This run uses the IHP SG13G2 PDK with a modified .lib file. The gates' delay, capacitance and power values were changed, so the results differ from those of the original IHP SG13G2. The other PDK files (.lef, .gds, wire RC) are unchanged.

$ cat config.mk
export PLATFORM = ihp-sg13g2
export DESIGN_NAME = gobou_serial_stream
export DESIGN_NICKNAME = d
export VERILOG_FILES = /design/src/rtl/gobou_serial_stream.sv
export SDC_FILE = /design/constraint.sdc
export NUM_CORES = 1
export LEC_CHECK = 0
export ABC_AREA = 1
export BUFFER_PORTS_ARGS = -buffer_cell sg13g2_buf_2
export CORE_MARGIN = 22
export CORE_UTILIZATION = 30
export CTS_CLUSTER_DIAMETER = 200
export CTS_CLUSTER_SIZE = 6
export DETAILED_ROUTE_END_ITERATION = 16
export LIB_FILES = /design/modified/sg13g2_stdcell_typ_1p20V_25C.lib
export SLEW_MARGIN = 10
export SYNTH_ARGS = -nofsm -noshare
export SYNTH_HDL_FRONTEND = slang
export SYNTH_SLANG_ARGS = --single-unit
$ cat constraint.sdc
create_clock -name clk -period 1.8 [get_ports clk]
set_clock_uncertainty 0.1 [all_clocks]
set_input_delay 0 -clock clk [delete_from_list [all_inputs] [get_ports clk]]
set_output_delay 0 -clock clk [all_outputs]
set_load 0.05 [all_outputs]
$ cat src/rtl/gobou_serial_stream.sv
`default_nettype none
// ==== gobou_serial_stream : CORE-lane vector to serial beat stream, one-deep pending buffer ====
// ==== rev 1.0 ==================================================================================
module gobou_serial_stream #(
  parameter int DWIDTH = 16,
  parameter int CORE   = 16,
  parameter int LWIDTH = $clog2(CORE + 1)
) (
  input  logic                     clk,
  input  logic                     xrst,
  input  logic                     in_valid,
  output logic                     in_ready,
  input  logic signed [DWIDTH-1:0] in_data [CORE-1:0],
  input  logic [LWIDTH-1:0]        in_len,
  input  logic                     in_rev,
  output logic                     out_valid,
  input  logic                     out_ready,
  output logic signed [DWIDTH-1:0] out_data,
  output logic                     out_last,
  output logic                     busy
);

  localparam logic [0:0] S_IDLE  = 1'b0;
  localparam logic [0:0] S_SHIFT = 1'b1;
  localparam logic [LWIDTH-1:0] C_CORE_LEN = LWIDTH'(CORE);
  localparam logic [LWIDTH-1:0] C_ONE      = LWIDTH'(1);

  logic [0:0]               r_state;
  logic signed [DWIDTH-1:0] r_act_data [CORE-1:0];
  logic [LWIDTH-1:0]        r_act_len;
  logic                     r_act_rev;
  logic [LWIDTH-1:0]        r_cnt;
  logic signed [DWIDTH-1:0] r_pend_data [CORE-1:0];
  logic [LWIDTH-1:0]        r_pend_len;
  logic                     r_pend_rev;
  logic                     r_pend_valid;

  logic                     w_act_valid;
  logic                     w_accept;
  logic                     w_beat;
  logic                     w_last;
  logic                     w_act_free;
  logic [LWIDTH-1:0]        w_eff_len;
  logic [LWIDTH-1:0]        w_idx;
  logic signed [DWIDTH-1:0] w_sel;

  assign w_act_valid = (r_state == S_SHIFT);
  assign in_ready    = !r_pend_valid;
  assign w_accept    = in_valid & in_ready;
  assign w_last      = w_act_valid & (r_cnt == r_act_len - C_ONE);
  assign w_beat      = w_act_valid & out_ready;
  assign w_act_free  = !w_act_valid | (w_beat & w_last);
  assign w_eff_len   = ((in_len == '0) || (in_len > C_CORE_LEN)) ? C_CORE_LEN : in_len;
  assign w_idx       = r_act_rev ? (r_act_len - C_ONE - r_cnt) : r_cnt;

  always_comb begin
    w_sel = '0;
    for (int i = 0; i < CORE; i++) begin
      if (w_act_valid && (w_idx == LWIDTH'(i))) begin
        w_sel = r_act_data[i];
      end
    end
  end

  assign out_valid = w_act_valid;
  assign out_last  = w_last;
  assign out_data  = w_sel;
  assign busy      = w_act_valid | r_pend_valid;

  always_ff @(posedge clk) begin
    if (xrst) begin
      r_state      <= S_IDLE;
      r_act_len    <= '0;
      r_act_rev    <= 1'b0;
      r_cnt        <= '0;
      r_pend_len   <= '0;
      r_pend_rev   <= 1'b0;
      r_pend_valid <= 1'b0;
    end else if (w_act_free) begin
      // Pending always wins; in_ready is low whenever it is full, so no accept collides.
      if (r_pend_valid) begin
        r_state      <= S_SHIFT;
        r_act_len    <= r_pend_len;
        r_act_rev    <= r_pend_rev;
        r_cnt        <= '0;
        r_pend_valid <= 1'b0;
      end else if (w_accept) begin
        r_state   <= S_SHIFT;
        r_act_len <= w_eff_len;
        r_act_rev <= in_rev;
        r_cnt     <= '0;
      end else begin
        r_state <= S_IDLE;
      end
    end else begin
      if (w_accept) begin
        r_pend_len   <= w_eff_len;
        r_pend_rev   <= in_rev;
        r_pend_valid <= 1'b1;
      end
      if (w_beat) begin
        r_cnt <= r_cnt + C_ONE;
      end
    end
  end

  // Lane storage carries no reset; output is gated by the active-valid state.
  always_ff @(posedge clk) begin
    if (w_act_free && r_pend_valid) begin
      r_act_data <= r_pend_data;
    end else if (w_act_free && w_accept) begin
      r_act_data <= in_data;
    end
    if (!w_act_free && w_accept) begin
      r_pend_data <= in_data;
    end
  end

endmodule
`default_nettype wire

$ cat ihp-sg13g2_excerpts/config.mk
# From ihp-sg13g2/config.mk (excerpt)
# A value set with ?= is a default, which the design's own settings replace.
export DONT_USE_CELLS += \
sg13g2_lgcp_1 \
sg13g2_sighold \
sg13g2_slgcp_1 \
sg13g2_dfrbp_2
export IO_PLACER_V ?= Metal2
export IO_PLACER_H ?= Metal3
export MIN_ROUTING_LAYER    ?= Metal2
export MAX_ROUTING_LAYER    ?= Metal5
$ cat ihp-sg13g2_excerpts/tech.lef
# From ihp-sg13g2/lef/sg13g2_tech.lef (excerpt)
LAYER Metal2
  TYPE ROUTING ;
  DIRECTION VERTICAL ;
  PITCH 0.48 ;
  WIDTH 0.20 ;
END Metal2
LAYER Metal3
  TYPE ROUTING ;
  DIRECTION HORIZONTAL ;
  PITCH 0.42 ;
  WIDTH 0.20 ;
END Metal3
LAYER Metal4
  TYPE ROUTING ;
  DIRECTION VERTICAL ;
  PITCH 0.48 ;
  WIDTH 0.20 ;
END Metal4
LAYER Metal5
  TYPE ROUTING ;
  DIRECTION HORIZONTAL ;
  PITCH 0.42 ;
  WIDTH 0.20 ;
END Metal5
# From ihp-sg13g2/lef/sg13g2_stdcell.lef (excerpt)
SITE CoreSite
  CLASS CORE ;
  SIZE 0.48 BY 3.78 ;
END CoreSite
$ cat ihp-sg13g2_excerpts/setRC.tcl
# From ihp-sg13g2/setRC.tcl (excerpt)
# kohm/um and pF/um, for estimates until the routed wires are extracted.
set_layer_rc -layer Metal2 -resistance 2.53519E-03 -capacitance 1.69121E-04
set_layer_rc -layer Metal3 -resistance 1.54329E-03 -capacitance 1.82832E-04
set_layer_rc -layer Metal4 -resistance 6.31424E-04 -capacitance 1.66454E-04
set_layer_rc -layer Metal5 -resistance 6.84051E-04 -capacitance 8.57431E-05
set_wire_rc -signal -resistance 2.07259E-03 -capacitance 1.73072E-04
set_wire_rc -clock -resistance 2.48603E-03 -capacitance 1.44812E-04
$ cat ihp-sg13g2_excerpts/modified/cells.lib
/* Modified .lib (not the original IHP SG13G2 values) */
/* Excerpt of the modified library that the flow read. It holds, for a selection of cell families,
   the type with the most instances after synthesis (run 1). Some cells of the worst setup path
   after layout (run 1) are included. Some of that path's arcs have their delay table, with only the
   index points near the path's slews and loads. Further tables are examples, with their first few
   index points only. Everything else is left out. */
/* /design/modified/sg13g2_stdcell_typ_1p20V_25C.lib (modified) */
library (sg13g2_stdcell_typ_1p20V_25C) {
  delay_model : table_lookup;
  capacitive_load_unit (1,pf);
  leakage_power_unit : "1pW";
  time_unit : "1ns";
  voltage_unit : "1V";
  input_threshold_pct_fall : 50;
  input_threshold_pct_rise : 50;
  nom_voltage : 1.2;
  output_threshold_pct_fall : 50;
  output_threshold_pct_rise : 50;
  slew_lower_threshold_pct_fall : 20;
  slew_lower_threshold_pct_rise : 20;
  slew_upper_threshold_pct_fall : 80;
  slew_upper_threshold_pct_rise : 80;
  power_lut_template (POWER_7x7ds1) {
    variable_1 : input_transition_time;
    variable_2 : total_output_net_capacitance;
  }
  lu_table_template (TIMING_DELAY_7x7ds1) {
    variable_1 : input_net_transition;
    variable_2 : total_output_net_capacitance;
  }
  power_lut_template (passive_POWER_7x1ds1) {
    variable_1 : input_transition_time;
  }
  cell (sg13g2_a21oi_1) {
    area : 9.072;
    cell_leakage_power : 129.359;
    pin (Y) {
      direction : "output";
      function : "!((A1*A2)+B1)";
      timing () {
        related_pin : "A1";
        timing_sense : negative_unate;
        timing_type : combinational;
        cell_rise (TIMING_DELAY_7x7ds1) {
          index_1 ("0.0186, 0.0966, 0.174");
          index_2 ("0.001, 0.0234, 0.039");
          values ( \
            "0.0314298, 0.119731, 0.180053", \
            "0.048674, 0.141479, 0.202085", \
            "0.0581135, 0.159763, 0.22114" \
          );
        }
      }
      internal_power () {
        related_pin : "B1";
        rise_power (POWER_7x7ds1) {
          index_1 ("0.0186, 0.0966");
          index_2 ("0.001, 0.0234, 0.039");
          values ( \
            "0.00185202, 0.00222153, 0.00218744", \
            "0.00180293, 0.00201601, 0.00205567" \
          );
        }
      }
    }
    pin (A1) {
      direction : "input";
      capacitance : 0.00367698;
    }
    pin (A2) {
      direction : "input";
      capacitance : 0.00372038;
    }
    pin (B1) {
      direction : "input";
      capacitance : 0.00351151;
    }
  }
  cell (sg13g2_and3_1) {
    area : 12.7008;
    cell_leakage_power : 246.392;
    pin (X) {
      direction : "output";
      function : "(A*B*C)";
      timing () {
        related_pin : "A";
        timing_sense : positive_unate;
        timing_type : combinational;
        cell_rise (TIMING_DELAY_7x7ds1) {
          index_1 ("0.0186, 0.0966");
          index_2 ("0.001, 0.0234");
          values ( \
            "0.0791124, 0.145647", \
            "0.107096, 0.17408" \
          );
        }
      }
    }
    pin (A) {
      direction : "input";
      capacitance : 0.00248501;
    }
    pin (B) {
      direction : "input";
      capacitance : 0.00246412;
    }
    pin (C) {
      direction : "input";
      capacitance : 0.00247203;
    }
  }
  cell (sg13g2_buf_2) {
    area : 9.072;
    cell_leakage_power : 232.378;
    pin (X) {
      direction : "output";
      function : "A";
    }
    pin (A) {
      direction : "input";
      capacitance : 0.00303834;
    }
  }
  cell (sg13g2_buf_8) {
    area : 23.5872;
    pin (X) {
      direction : "output";
      function : "A";
      timing () {
        related_pin : "A";
        timing_sense : positive_unate;
        timing_type : combinational;
        cell_rise (TIMING_DELAY_7x7ds1) {
          index_1 ("0.0186, 0.0966");
          index_2 ("0.001, 0.1872");
          values ( \
            "0.0407854, 0.093959", \
            "0.0683853, 0.122417" \
          );
        }
      }
    }
    pin (A) {
      direction : "input";
      capacitance : 0.0099363;
    }
  }
  cell (sg13g2_dfrbpq_1) {
    area : 48.9888;
    cell_leakage_power : 689.197;
    pin (Q) {
      direction : "output";
      function : "IQ";
    }
    pin (CLK) {
      direction : "input";
      capacitance : 0.00321283;
      internal_power () {
        rise_power (passive_POWER_7x1ds1) {
          index_1 ("0.0186, 0.0966");
          values ( \
            "0.0130352, 0.0125794" \
          );
        }
      }
    }
    pin (D) {
      direction : "input";
      capacitance : 0.00164676;
    }
    pin (RESET_B) {
      direction : "input";
      capacitance : 0.00590053;
    }
    ff (IQ,IQN) {
      clear : "RESET_B'";
      clocked_on : "CLK";
      next_state : "D";
    }
  }
  cell (sg13g2_dfrbpq_2) {
    area : 50.8032;
    pin (Q) {
      direction : "output";
      function : "IQ";
      timing () {
        related_pin : "CLK";
        timing_sense : non_unate;
        timing_type : rising_edge;
        cell_fall (TIMING_DELAY_7x7ds1) {
          index_1 ("0.0186, 0.0966");
          index_2 ("0.001, 0.0468");
          values ( \
            "0.136773, 0.187919", \
            "0.167586, 0.218673" \
          );
        }
      }
    }
    pin (CLK) {
      direction : "input";
      capacitance : 0.00322371;
    }
    pin (D) {
      direction : "input";
      capacitance : 0.001651;
    }
    pin (RESET_B) {
      direction : "input";
      capacitance : 0.00595164;
    }
    ff (IQ,IQN) {
      clear : "RESET_B'";
      clocked_on : "CLK";
      next_state : "D";
    }
  }
  cell (sg13g2_inv_1) {
    area : 5.4432;
    cell_leakage_power : 105.845;
    pin (Y) {
      direction : "output";
      function : "!(A)";
      timing () {
        related_pin : "A";
        timing_sense : negative_unate;
        timing_type : combinational;
        cell_rise (TIMING_DELAY_7x7ds1) {
          index_1 ("0.0186, 0.0966, 0.174");
          index_2 ("0.001, 0.0234, 0.039");
          values ( \
            "0.0156292, 0.0645216, 0.0973841", \
            "0.0302734, 0.096808, 0.13098", \
            "0.0375891, 0.122383, 0.16054" \
          );
        }
      }
    }
    pin (A) {
      direction : "input";
      capacitance : 0.00249468;
    }
  }
  cell (sg13g2_nand2_1) {
    area : 7.2576;
    cell_leakage_power : 110.494;
    pin (Y) {
      direction : "output";
      function : "!(A*B)";
      timing () {
        related_pin : "B";
        timing_sense : negative_unate;
        timing_type : combinational;
        cell_rise (TIMING_DELAY_7x7ds1) {
          index_1 ("0.0186, 0.0966");
          index_2 ("0.001, 0.0234");
          values ( \
            "0.0238312, 0.0812133", \
            "0.0470129, 0.120126" \
          );
        }
      }
    }
    pin (A) {
      direction : "input";
      capacitance : 0.00343426;
    }
    pin (B) {
      direction : "input";
      capacitance : 0.00354396;
    }
  }
  cell (sg13g2_nor2_1) {
    area : 7.2576;
    cell_leakage_power : 108.63;
    pin (Y) {
      direction : "output";
      function : "!(A+B)";
      internal_power () {
        related_pin : "B";
        rise_power (POWER_7x7ds1) {
          index_1 ("0.0186, 0.0966");
          index_2 ("0.001, 0.0234");
          values ( \
            "0.00229732, 0.00272701", \
            "0.00221153, 0.00246651" \
          );
        }
      }
    }
    pin (A) {
      direction : "input";
      capacitance : 0.00261498;
    }
    pin (B) {
      direction : "input";
      capacitance : 0.00251039;
    }
  }
  cell (sg13g2_nor3_1) {
    area : 9.072;
    pin (Y) {
      direction : "output";
      function : "!(A+B+C)";
      timing () {
        related_pin : "C";
        timing_sense : negative_unate;
        timing_type : combinational;
        cell_rise (TIMING_DELAY_7x7ds1) {
          index_1 ("0.0186, 0.0966");
          index_2 ("0.001, 0.0234, 0.039");
          values ( \
            "0.038479, 0.179132, 0.274762", \
            "0.0559496, 0.199724, 0.295729" \
          );
        }
      }
    }
    pin (A) {
      direction : "input";
      capacitance : 0.00258944;
    }
    pin (B) {
      direction : "input";
      capacitance : 0.00259914;
    }
    pin (C) {
      direction : "input";
      capacitance : 0.00249293;
    }
  }
  cell (sg13g2_tiehi) {
    area : 7.2576;
    cell_leakage_power : 64.4534;
    pin (L_HI) {
      direction : "output";
      function : "1";
    }
  }
  cell (sg13g2_xnor2_1) {
    area : 14.5152;
    cell_leakage_power : 235.668;
    pin (Y) {
      direction : "output";
      function : "!(A^B)";
      timing () {
        related_pin : "B";
        timing_sense : non_unate;
        timing_type : combinational;
        cell_rise (TIMING_DELAY_7x7ds1) {
          index_1 ("0.0186, 0.0966");
          index_2 ("0.001, 0.0234");
          values ( \
            "0.0372406, 0.142366", \
            "0.0595969, 0.170816" \
          );
        }
      }
    }
    pin (A) {
      direction : "input";
      capacitance : 0.00562179;
    }
    pin (B) {
      direction : "input";
      capacitance : 0.00508831;
    }
  }
}
Results with the modified .lib:
## After elaboration in Yosys (flattened, before gate mapping)

Index checks and enable logic that the tools add are counted.

- Flip-flop bits (word level): 531
- Bits in latches: 0
- Memory bits (writable): 0
- Memory bits (read-only): 0
- Word-level logic and storage cells: 129
- Memories kept: 0

- Add/subtract/negate cells: 3
- Multipliers: 0
- Divide/modulo/power cells: 0
- Magnitude comparators: 1
- Equal/unequal tests: 17
- Shift-type cells: 0
- Mux-type cells: 30
- Bitwise gates (word level): 7
- Reduce and logical (&&, ||, !) cells: 32

Operators by type and width:

| cell | count |
|---|---|
| 256-bit two-way mux | 2 |
| 16-bit two-way mux | 16 |
| 5-bit by 4-bit == test with 1-bit output (second input constant) | 8 |
| 5-bit two-way mux | 8 |
| 5-bit by 3-bit == test with 1-bit output (second input constant) | 4 |
| 1-bit logical AND | 19 |
| 5-bit by 2-bit == test with 1-bit output (second input constant) | 2 |
| 5-bit zero test | 2 |
| 2-bit AND reduction | 3 |
| 2-bit nonzero test | 3 |
| 5-bit by 1-bit adder with 5-bit output (second input constant) | 1 |
| 5-bit by 1-bit == test with 1-bit output (second input constant) | 1 |
| 5-bit == test | 1 |
| 5-bit > comparator (second input constant) | 1 |
| 5-bit by 1-bit subtractor with 5-bit output (second input constant) | 1 |
| 5-bit subtractor | 1 |
| 1-bit bitwise AND | 4 |
| 1-bit two-way mux | 4 |
| 1-bit zero test | 3 |
| 3-bit inequality test (second input constant) | 1 |
| 1-bit OR | 2 |
| 2-bit OR reduction | 1 |
| 1-bit logical OR | 1 |
| 1-bit NOT | 1 |

## Depth between registers and ports, before layout

Gate-level depths: netlist (run 1).

- Depth after elaboration: 21
- Mapped depth: 21

## Worst setup path before layout (run 1)

No wires, ideal clock.

- Kind: flip-flop to flip-flop
- From: reg r_act_len[0]
- To: reg r_act_data[0] (netlist bit)
- Arrival time: 1284 ps
- Slack: 323 ps
- Cell stages (with the launch flop): 17
- Buffers on the path: 4
- Cells stage by stage: dfrbpq_1 -> nor3_2 -> nand2_1 -> xor2_1 -> inv_1 -> nor4_2 -> nor2b_1 -> nor2_2 -> nor2_2 -> buf_4 -> inv_2 -> buf_8 -> buf_8 -> buf_4 -> a21oi_1 -> a22oi_1 -> inv_1

- Cells in the longest elaborated chain, start to end: 7

RTL lines:

| what | RTL line | RTL |
|---|---|---|
| start: declaration | 30 | `logic [LWIDTH-1:0] r_act_len;` |
| start signal: assignment | 83 | `r_act_len <= r_pend_len;` |
| start signal: assignment | 89 | `r_act_len <= w_eff_len;` |
| 5-bit by 1-bit subtractor with 5-bit output (*) | 50 | `assign w_last = w_act_valid & (r_cnt == r_act_len - C_ONE);` |
| 5-bit == test (*) | 50 |  |
| 1-bit bitwise AND (*) | 50 |  |
| via out_last | 19 | `output logic out_last,` |
| 1-bit bitwise AND (*) | 52 | `assign w_act_free = !w_act_valid \| (w_beat & w_last);` |
| 1-bit OR (*) | 52 |  |
| 1-bit logical AND (on tied branches) | 109, 111 |  |
| 256-bit two-way mux or 2-bit nonzero test (tied branches) | -- |  |
| end signal: assignment | 110 | `r_act_data <= r_pend_data;` |
| end signal: assignment | 112 | `r_act_data <= in_data;` |
| end: declaration | 29 | `logic signed [DWIDTH-1:0] r_act_data [CORE-1:0];` |

The timed path passes the listed nets; every way through them passes the cells marked *.
A chain may end at the register's enable or synchronous reset.

## Worst setup path after layout (run 1)

- From: reg r_act_len[0]
- To: out out_data[9]

- Cells in the longest elaborated chain, start to end: 21

RTL lines:

| what | RTL line | RTL |
|---|---|---|
| 5-bit by 1-bit subtractor with 5-bit output (*) | 54 | `assign w_idx = r_act_rev ? (r_act_len - C_ONE - r_cnt) : r_cnt;` |
| 5-bit subtractor (*) | 54 |  |
| 5-bit two-way mux (*) | 54 |  |
| 5-bit zero test | 59 | `if (w_act_valid && (w_idx == LWIDTH'(i))) begin` |
| 1-bit logical AND | 59 |  |
| 16-bit two-way mux (15 in a row) | 59 |  |
| 16-bit two-way mux (*) | 59 |  |
| end: declaration | 18 | `output logic signed [DWIDTH-1:0] out_data,` |

Mark *: on every way between the ends. The rest lies on a longest branch, timed or not.

## Cells and area after synthesis (run 1), for the excerpt's cell types

Cells by type:

| cell | count | area of all instances (µm²) |
|---|---|---|
| inv_1 | 856 | 4659.4 |
| nor2_1 | 685 | 4971.5 |
| a21oi_1 | 572 | 5189.2 |
| dfrbpq_1 | 531 | 26013.1 |
| nor3_1 | 92 | 834.6 |
| buf_2 | 64 | 580.6 |
| buf_8 | 53 | 1250.1 |
| nand2_1 | 42 | 304.8 |
| xnor2_1 | 4 | 58.1 |
| and3_1 | 3 | 38.1 |
| tiehi | 1 | 7.3 |
| types not in the excerpt (15) | 641 | 6835.6 |
| total | 3544 | 50742.3 |

## Cell delays on the worst setup path of the routed design (run 1)

With extracted wires. A load is pins plus wire; the timer also models wire resistance, so a delay can differ from the table's value at that load.

- Kind: flip-flop to output port
- Clock arrival at the launching flip-flop: 0.2540 ns

Arc by arc:

| cell | timing arc | edge in and out | input wire delay (ns) | input slew (ns) | fanout | load capacitance (pF) | arc delay (ns) | arrival at the output (ns) |
|---|---|---|---|---|---|---|---|---|
| dfrbpq_2 | CLK -> Q | rise -> fall | 0.0000 | 0.0172 | 4 | 0.0209 | 0.1583 | 0.4124 |
| nor2_2 | A -> Y | fall -> rise | 0.0001 | 0.0365 | 3 | 0.0156 | 0.0626 | 0.4751 |
| nor2b_2 | A -> Y | rise -> fall | 0.0001 | 0.0578 | 1 | 0.0061 | 0.0262 | 0.5014 |
| nor2_2 | A -> Y | fall -> rise | 0.0000 | 0.0191 | 2 | 0.0107 | 0.0480 | 0.5495 |
| xnor2_1 | B -> Y | rise -> rise | 0.0001 | 0.0429 | 3 | 0.0186 | 0.1284 | 0.6780 |
| nor2_2 | B -> Y | rise -> fall | 0.0003 | 0.1416 | 2 | 0.0126 | 0.0518 | 0.7300 |
| nor3_2 | C -> Y | fall -> rise | 0.0002 | 0.0346 | 2 | 0.0150 | 0.0804 | 0.8106 |
| nor2_2 | B -> Y | rise -> fall | 0.0001 | 0.0882 | 1 | 0.0066 | 0.0338 | 0.8445 |
| nor2_2 | B -> Y | fall -> rise | 0.0001 | 0.0210 | 1 | 0.0066 | 0.0342 | 0.8788 |
| nor3_2 | B -> Y | rise -> fall | 0.0001 | 0.0332 | 3 | 0.0196 | 0.0378 | 0.9166 |
| nor3_2 | C -> Y | fall -> rise | 0.0003 | 0.0382 | 7 | 0.0384 | 0.1553 | 1.0722 |
| buf_1 | A -> X | rise -> rise | 0.0012 | 0.1869 | 1 | 0.0117 | 0.1008 | 1.1742 |
| nand2_2 | B -> Y | rise -> fall | 0.0002 | 0.0437 | 1 | 0.0107 | 0.0568 | 1.2312 |
| buf_8 | A -> X | fall -> fall | 0.0001 | 0.0433 | 4 | 0.0329 | 0.0627 | 1.2939 |
| buf_8 | A -> X | fall -> fall | 0.0005 | 0.0203 | 8 | 0.0423 | 0.0570 | 1.3515 |
| buf_4 | A -> X | fall -> fall | 0.0007 | 0.0221 | 6 | 0.0304 | 0.0615 | 1.4137 |
| nor3_1 | C -> Y | fall -> rise | 0.0003 | 0.0268 | 1 | 0.0049 | 0.0649 | 1.4789 |
| nor2_1 | B -> Y | rise -> fall | 0.0000 | 0.0716 | 1 | 0.0055 | 0.0352 | 1.5141 |
| nand2_1 | B -> Y | fall -> rise | 0.0000 | 0.0246 | 1 | 0.0079 | 0.0437 | 1.5579 |
| nor2b_2 | A -> Y | rise -> fall | 0.0001 | 0.0402 | 1 | 0.0150 | 0.0313 | 1.5893 |
| nand2_2 | A -> Y | fall -> rise | 0.0003 | 0.0277 | 1 | 0.0378 | 0.0695 | 1.6590 |
| buf_8 | A -> X | rise -> rise | 0.0018 | 0.0821 | 1 | 0.0536 | 0.0780 | 1.7388 |

- Arrival time: 1.7398 ns
- Data required time: 1.7000 ns
- Slack: -0.0398 ns

Results with the modified .lib:
==> results of run 1 <==
[where the power goes]
group	total, uW	switching [uW]	internal (uW)
registers	22300	703	21500
clock network	10800	4640	6140
logic	4360	2470	1890
[final timing paths]
kind / startpoint / to / slack [ns]
hold / removal: in_data[79] / r_pend_data[79]$_DFFE_PP_ / 0.05
hold reg to reg: r_pend_data[125]$_DFFE_PP_ / r_pend_data[125]$_DFFE_PP_ / 0.12
setup / recovery: r_act_len[0]$_SDFFE_PP0P_ / out_data[9] / -0.04
setup reg to reg: r_act_len[1]$_SDFFE_PP0P_ / r_pend_data[137]$_DFFE_PP_ / 0.10
[critical path: cells and delay by family, from the launching register on]
kind / cells / cell delay, ns
and+or+nand+nor: 15 / 0.83
buffers and inverters: 5 / 0.36
DFF: 1 / 0.16
xor gates and xnor gates: 1 / 0.13
[cell type report]
cell class,instances,area (um2),share of cell area (%)
Sequential cell,531,26000,36.7
Multi-Input combinational cell,1925,17600,24.9
Timing Repair Buffer,1092,13500,19.0
Clock buffer,114,5150,7.26
Inverter,872,4800,6.77
Tie cell,531,3850,5.43
Antenna cell,2,10.9,0.0153
[Yosys cell counts]
master	count
inv_1	856
nor2_1	685
a21oi_1	572
dfrbpq_1	531
a22oi_1	219
nor2b_1	198
nor3_1	92
buf_2	64
buf_4	60
buf_8	53
nand2_1	42
buf_1	38
nor2_2	28
nor2b_2	24
nor3_2	24
nand2_2	18
inv_2	13
nand3_1	8
xnor2_1	4
a21oi_2	3
and3_1	3
inv_4	3
xor2_1	3
nor4_1	1
nor4_2	1
tiehi	1
[per-layer routing]
metal	vias up	share of wire, %	global-route usage, %
Metal4	34	3.7	0.319
Metal2	11500	51	20.4
Metal3	631	45	14.3
Metal1	13800	-	-
Metal5	-	0.18	0
[through the flow]
stage	power [uW]	utilization, %	hold WS [ns]	worst slack (ns)	cell area (um2)
final	37400	42.3	0.0517	-0.0398	70900
after global routing	38500	42.3	0.00591	-0.225	70900
after CTS	37300	41.6	0.000198	-0.0599	69800
after detailed placement	25900	34.3	0.0338	0.0652	57500
after global placement	25800	34.3	0.0330	0.0843	57500
after floorplan	24700	-	-0.0195	0.323	54600
[repair_timing]
item	CTS	global route
setup buffers	29	37
endpoints found under the setup margin	16	26
gates resized for setup	134	156
hold buffers	376	5
hold endpoints to repair	531	5
pin swaps	39	49
[state kept, by name, indices dropped and copies added (netlist names)]
| register | count |
|---|---|
| out_valid | 1 |
| r_act_data | 256 |
| r_act_len | 5 |
| r_act_rev | 1 |
| r_cnt | 5 |
| r_pend_data | 256 |
| r_pend_len | 5 |
| r_pend_rev | 1 |
| r_pend_valid | 1 |
[cells by family after synthesis]
logic type / after synthesis / synth area share [%]
flops: 531 / 51.3
compound gates: 794 / 15.0
simple gates: 1124 / 18.2
xor+xnor: 7 / 0.200
other cells: 1 / 0.0143
buf+inv: 1087 / 15.3
==> impl_metrics.json, run 1 <==
{
  "drt-total-wl_um": 140000,
  "initial_utilization_pct": 30.3,
  "dr_wl_metal3_um": 63300,
  "die_w_um": 455,
  "cts_htree_levels": 4,
  "layout-drive-gt1-share_pct": 16.6,
  "via_per_inst": 5.13,
  "gp_congestion": 0.538,
  "syn_area_per_cell_um2": 14.3,
  "synth_top_area_share_pct": 51.3,
  "cts_tree": "done",
  "finalMaxSlewViolations": 0,
  "clk_pin_slew_ns": 0.02,
  "io_buffers": 285,
  "wl_metal4_um": 5150,
  "synth_cells": 3544,
  "startpoint_type": "register",
  "peakVddDrop_v": 0.0219,
  "period_needed_ns": 1.84,
  "num_vias": 26000,
  "ios": 286,
  "criticalPathCategory": "reg2out",
  "yosysWarningCount": 1,
  "finalNetCount": 5325,
  "numCtsBuffers": 106,
  "die_area_um2": 207000,
  "area_growth_pct": 39.8,
  "worstPathCellList": "nor2_2 -> nor2b_2 -> nor2_2 -> xnor2_1 -> nor2_2 -> nor3_2 -> nor2_2 -> nor2_2 -> nor3_2 -> nor3_2 -> buf_1 -> nand2_2 -> buf_8 -> buf_8 -> buf_4 -> nor3_1 -> nor2_1 -> nand2_1 -> nor2b_2 -> nand2_2 -> buf_8",
  "p_leak_uw": 7.48,
  "setup_viol": 6,
  "wire_per_inst_um": 27.5,
  "grt_pass1_vias": 26400,
  "p_per_area_nw_per_um2": 527,
  "ys_seq_elements": 531,
  "max_slew.worst_pin.slew_ns": 0.297,
  "layout_common_cells": "inv_1, nor2_1, a21oi_1",
  "final_common_cell": "inv_1",
  "yosysSeqAreaShare_pct": 51.3,
  "cts_sinks": 531,
  "relSlewSlack_pct": 88.1,
  "crit_required_ns": 1.70,
  "antenna_found_initial": 21,
  "clk_path_buf_depth": 3,
  "cpMaxStageDelayCell": "dfrbpq_2",
  "ys_top_cells_by_area": "dfrbpq_1, a21oi_1, nor2_1",
  "timing.fmax_ghz": 0.544,
  "drt_iter0_markers": 1367,
  "r2r_cells": 17,
  "place_inst": 4514,
  "fin_crit_sh_pct": 102,
  "finalNonFillerCells": 5067,
  "grt_pass1_wl_um": 202000,
  "synth_area_um2": 50800,
  "cp_slowest_stage_delay_ns": 0.16,
  "worst_ep_arrival_time_ns": 1.74,
  "synth.distinct_cells": 26,
  "n_fill_cell": 10300,
  "core-area_um2": 168000,
  "grt.total_usage_pct": 8.62,
  "synth_area_leader_cell": "dfrbpq_1",
  "drv_fanout": 1,
  "gr-total-overflow": 0,
  "worstPathMaxFanout": 8,
  "finalHoldViolations": 0,
  "place_hpwl_um": 112000,
  "cts_root_buf": "buf_16",
  "die_h_um": 455,
  "end_kind": "output pin",
  "first_pass_iters": 5,
  "setup_slack_ns": -0.0398,
  "metal2Wirelength_um": 70900,
  "status": "complete, but fails checks",
  "fin_setup_tns_ns": -0.134,
  "min_path_type": "in2reg",
  "min_path_cells": 4,
  "violations": "fanout limit, setup timing",
  "drtAntennaViolNets": 0,
  "taps": 0,
  "drc": 0,
  "rsz0062_at_grt": "true",
  "num_rows": 108,
  "grt_max_degree": 17,
  "clock_latency_ns": 0.26,
  "cap_violations": 0,
  "cp_common_cell": "nor2_2"
}
(Power assumes the default switching activity.)
==> run 2: changes to the inputs <==
- clock period: 1.8 -> 1.6 ns (I/O delays scaled with it)
Results with the modified .lib:
==> run 2 against run 1 <==
Non-clock buffer count is 9 lower. Global-route usage about the same. Critical path depth decreased by 2. Wire length increased by 0.34%. Sequential cell count is the same. First-iteration DRC count up 2.2%. Largest power group unchanged. Count of clock-buffer cells in the layout unchanged. Clock power increased by 12%. The run still ends with fanout limit, setup timing unresolved.
==> impl_metrics.json, run 2 (synthesis gave the netlist of run 1 again) <==
{
  "via_per_inst": 5.11,
  "end_kind": "output pin",
  "clk_pin_slew_ns": 0.02,
  "switching_power_uw": 8840,
  "finalNetCount": 5316,
  "worst_ep_arrival_time_ns": 1.67,
  "fin_setup_tns_ns": -1.95,
  "finalMaxSlewViolations": 0,
  "min_path_type": "in2reg",
  "cpMaxStageDelayCell": "dfrbpq_2",
  "drtAntennaViolNets": 0,
  "wire_per_inst_um": 27.7,
  "grt.total_usage_pct": 8.60,
  "first_pass_iters": 5,
  "initial_utilization_pct": 30.3,
  "layout-drive-gt1-share_pct": 17.1,
  "post-place-ws_ns": -0.176,
  "drc": 0,
  "grt_pass1_wl_um": 201000,
  "status": "complete, but fails checks",
  "io_buffers": 285,
  "max_slew.worst_pin.slew_ns": 0.196,
  "startpoint_type": "register",
  "gr-total-overflow": 0,
  "finalHoldViolations": 0,
  "fin_crit_sh_pct": 110,
  "cp_common_cell": "nor3_2",
  "violations": "fanout limit, setup timing",
  "postLayoutCoreUtil_pct": 42.5,
  "worstPathMaxFanout": 4,
  "drv_fanout": 1,
  "cap_violations": 0,
  "clk_path_buf_depth": 3,
  "num_rows": 108,
  "ios": 286,
  "taps": 0,
  "switching_share_pct": 21.0,
  "crit_required_ns": 1.50,
  "setup_slack_ns": -0.167,
  "timing.fmax_ghz": 0.566,
  "die_w_um": 455,
  "n_fill_cell": 10300,
  "cts_sinks": 531,
  "p_leak_uw": 7.46,
  "cts_root_buf": "buf_16",
  "num_vias": 25800,
  "criticalPathCategory": "reg2out",
  "cp_slowest_stage_delay_ns": 0.16,
  "drt-total-wl_um": 140000,
  "numCtsBuffers": 106,
  "grt_max_degree": 17,
  "rsz0062_at_grt": "true",
  "period_needed_ns": 1.77,
  "final_common_cell": "inv_1",
  "gp_congestion": 0.536,
  "place_hpwl_um": 114000,
  "cts_htree_levels": 4,
  "area_growth_pct": 40.4,
  "top_regs": "r_act_data (256), r_pend_data (256)",
  "seq_power_share_pct": 59.5,
  "worstPathCellList": "nor3_2 -> nor2_2 -> xnor2_1 -> nor2_2 -> nor3_2 -> nor2_2 -> nor2_2 -> nor3_2 -> nor3_2 -> buf_2 -> nand2_2 -> buf_4 -> buf_8 -> nor2b_1 -> nor2_1 -> nand2_1 -> nor3_2 -> nand2_2 -> buf_4",
  "antenna_found_initial": 22,
  "cts_tree": "done",
  "die_area_um2": 207000,
  "clock_latency_ns": 0.26,
  "critPathBufInv": 4,
  "drt_iter0_markers": 1397,
  "p_comb_share_pct": 11.8,
  "layout_common_cells": "inv_1, nor2_1, a21oi_1",
  "p_per_area_nw_per_um2": 591,
  "relSlewSlack_pct": 92.2,
  "p_clk_share_pct": 28.7,
  "peakVddDrop_v": 0.0186,
  "setup_viol": 16,
  "power.total_uw": 42100,
  "path_delay_family": "simple AND/OR/NAND/NOR gates",
  "grt_pass1_vias": 26400,
  "internal_power_uw": 33300,
  "core-area_um2": 168000,
  "die_h_um": 455
}
[run 2: power groups by stage]
stage               Sequential, uW  Clock (uW)  Combinational, uW
floorplan                    24700           0               3030
global placement             25100           0               4070
detailed placement           25200           0               4160
CTS                          25100       12200               4840
global route                 25200       12700               5530
finish                       25100       12100               4970
[run 2: path summary, 6_finish.rpt]
| kind | to | slack [ns] | depth (start not counted) | from |
|---|---|---|---|---|
| setup / recovery | out_data[11] | -0.17 | 19 | r_act_len[1]$_SDFFE_PP0P_ |
| hold / removal | r_pend_data[149]$_DFFE_PP_ | 0.06 | 4 | in_data[149] |
| setup reg to reg | r_pend_data[201]$_DFFE_PP_ | 0.09 | 15 | r_act_len[1]$_SDFFE_PP0P_ |
| hold reg to reg | r_pend_data[158]$_DFFE_PP_ | 0.12 | 2 | r_pend_data[158]$_DFFE_PP_ |
[run 2: repair_timing]
action                                  CTS  global route
hold buffers                            344            22
resized for setup                       166            93
pin swaps                                38            24
endpoints found under the hold margin   531            23
endpoints found under the setup margin   37            85
setup buffers                            33            19
[run 2: cell type report]
type                       count  area (um2)  share of cell area (%)
clock buffer                 114        5130                    7.20
clock inverter                 1        7.26                  0.0102
tie                          531        3850                    5.41
antenna                        1        5.44                 0.00764
multi-input combinational   1925       17400                    24.4
timing repair buffer        1083       14000                    19.7
inverter                     872        4810                    6.75
sequential                   531       26000                    36.5
[run 2: layer usage]
metal   vias up  global-route usage, %  routed length, um
Metal1    13800                      -                  -
Metal2    11400                   20.3              71200
Metal3      579                   14.4              63800
Metal4       34                  0.232               4750
Metal5        -                      0                264
[run 2: worst reg2reg max path: stages, from the launching register on]
cell           delay [ns]
dfrbpq_2             0.16
nor3_2               0.10
nor2_2               0.04
xnor2_1              0.09
buf_2                0.07
buf_2                0.05
nor4_2               0.13
nor2b_2              0.10
nor2_2               0.03
inv_2                0.04
nor2_2               0.03
buf_4                0.07
buf_4                0.07
nor2_1               0.05
a21oi_1              0.02
dlygate4sd3_1        0.27
[run 2: through the flow]
stage | instance area, um2 | hold WS [ns] | cells
final | 71300 | 0.0590 | 5058
after floorplan | 54600 | -0.0195 | 4074
after detailed placement | 58400 | 0.0263 | 4529
after global routing | 71300 | 0.000247 | 5058
after CTS | 70200 | 0.0000168 | 5019
after global placement | 58300 | 0.0229 | 4526
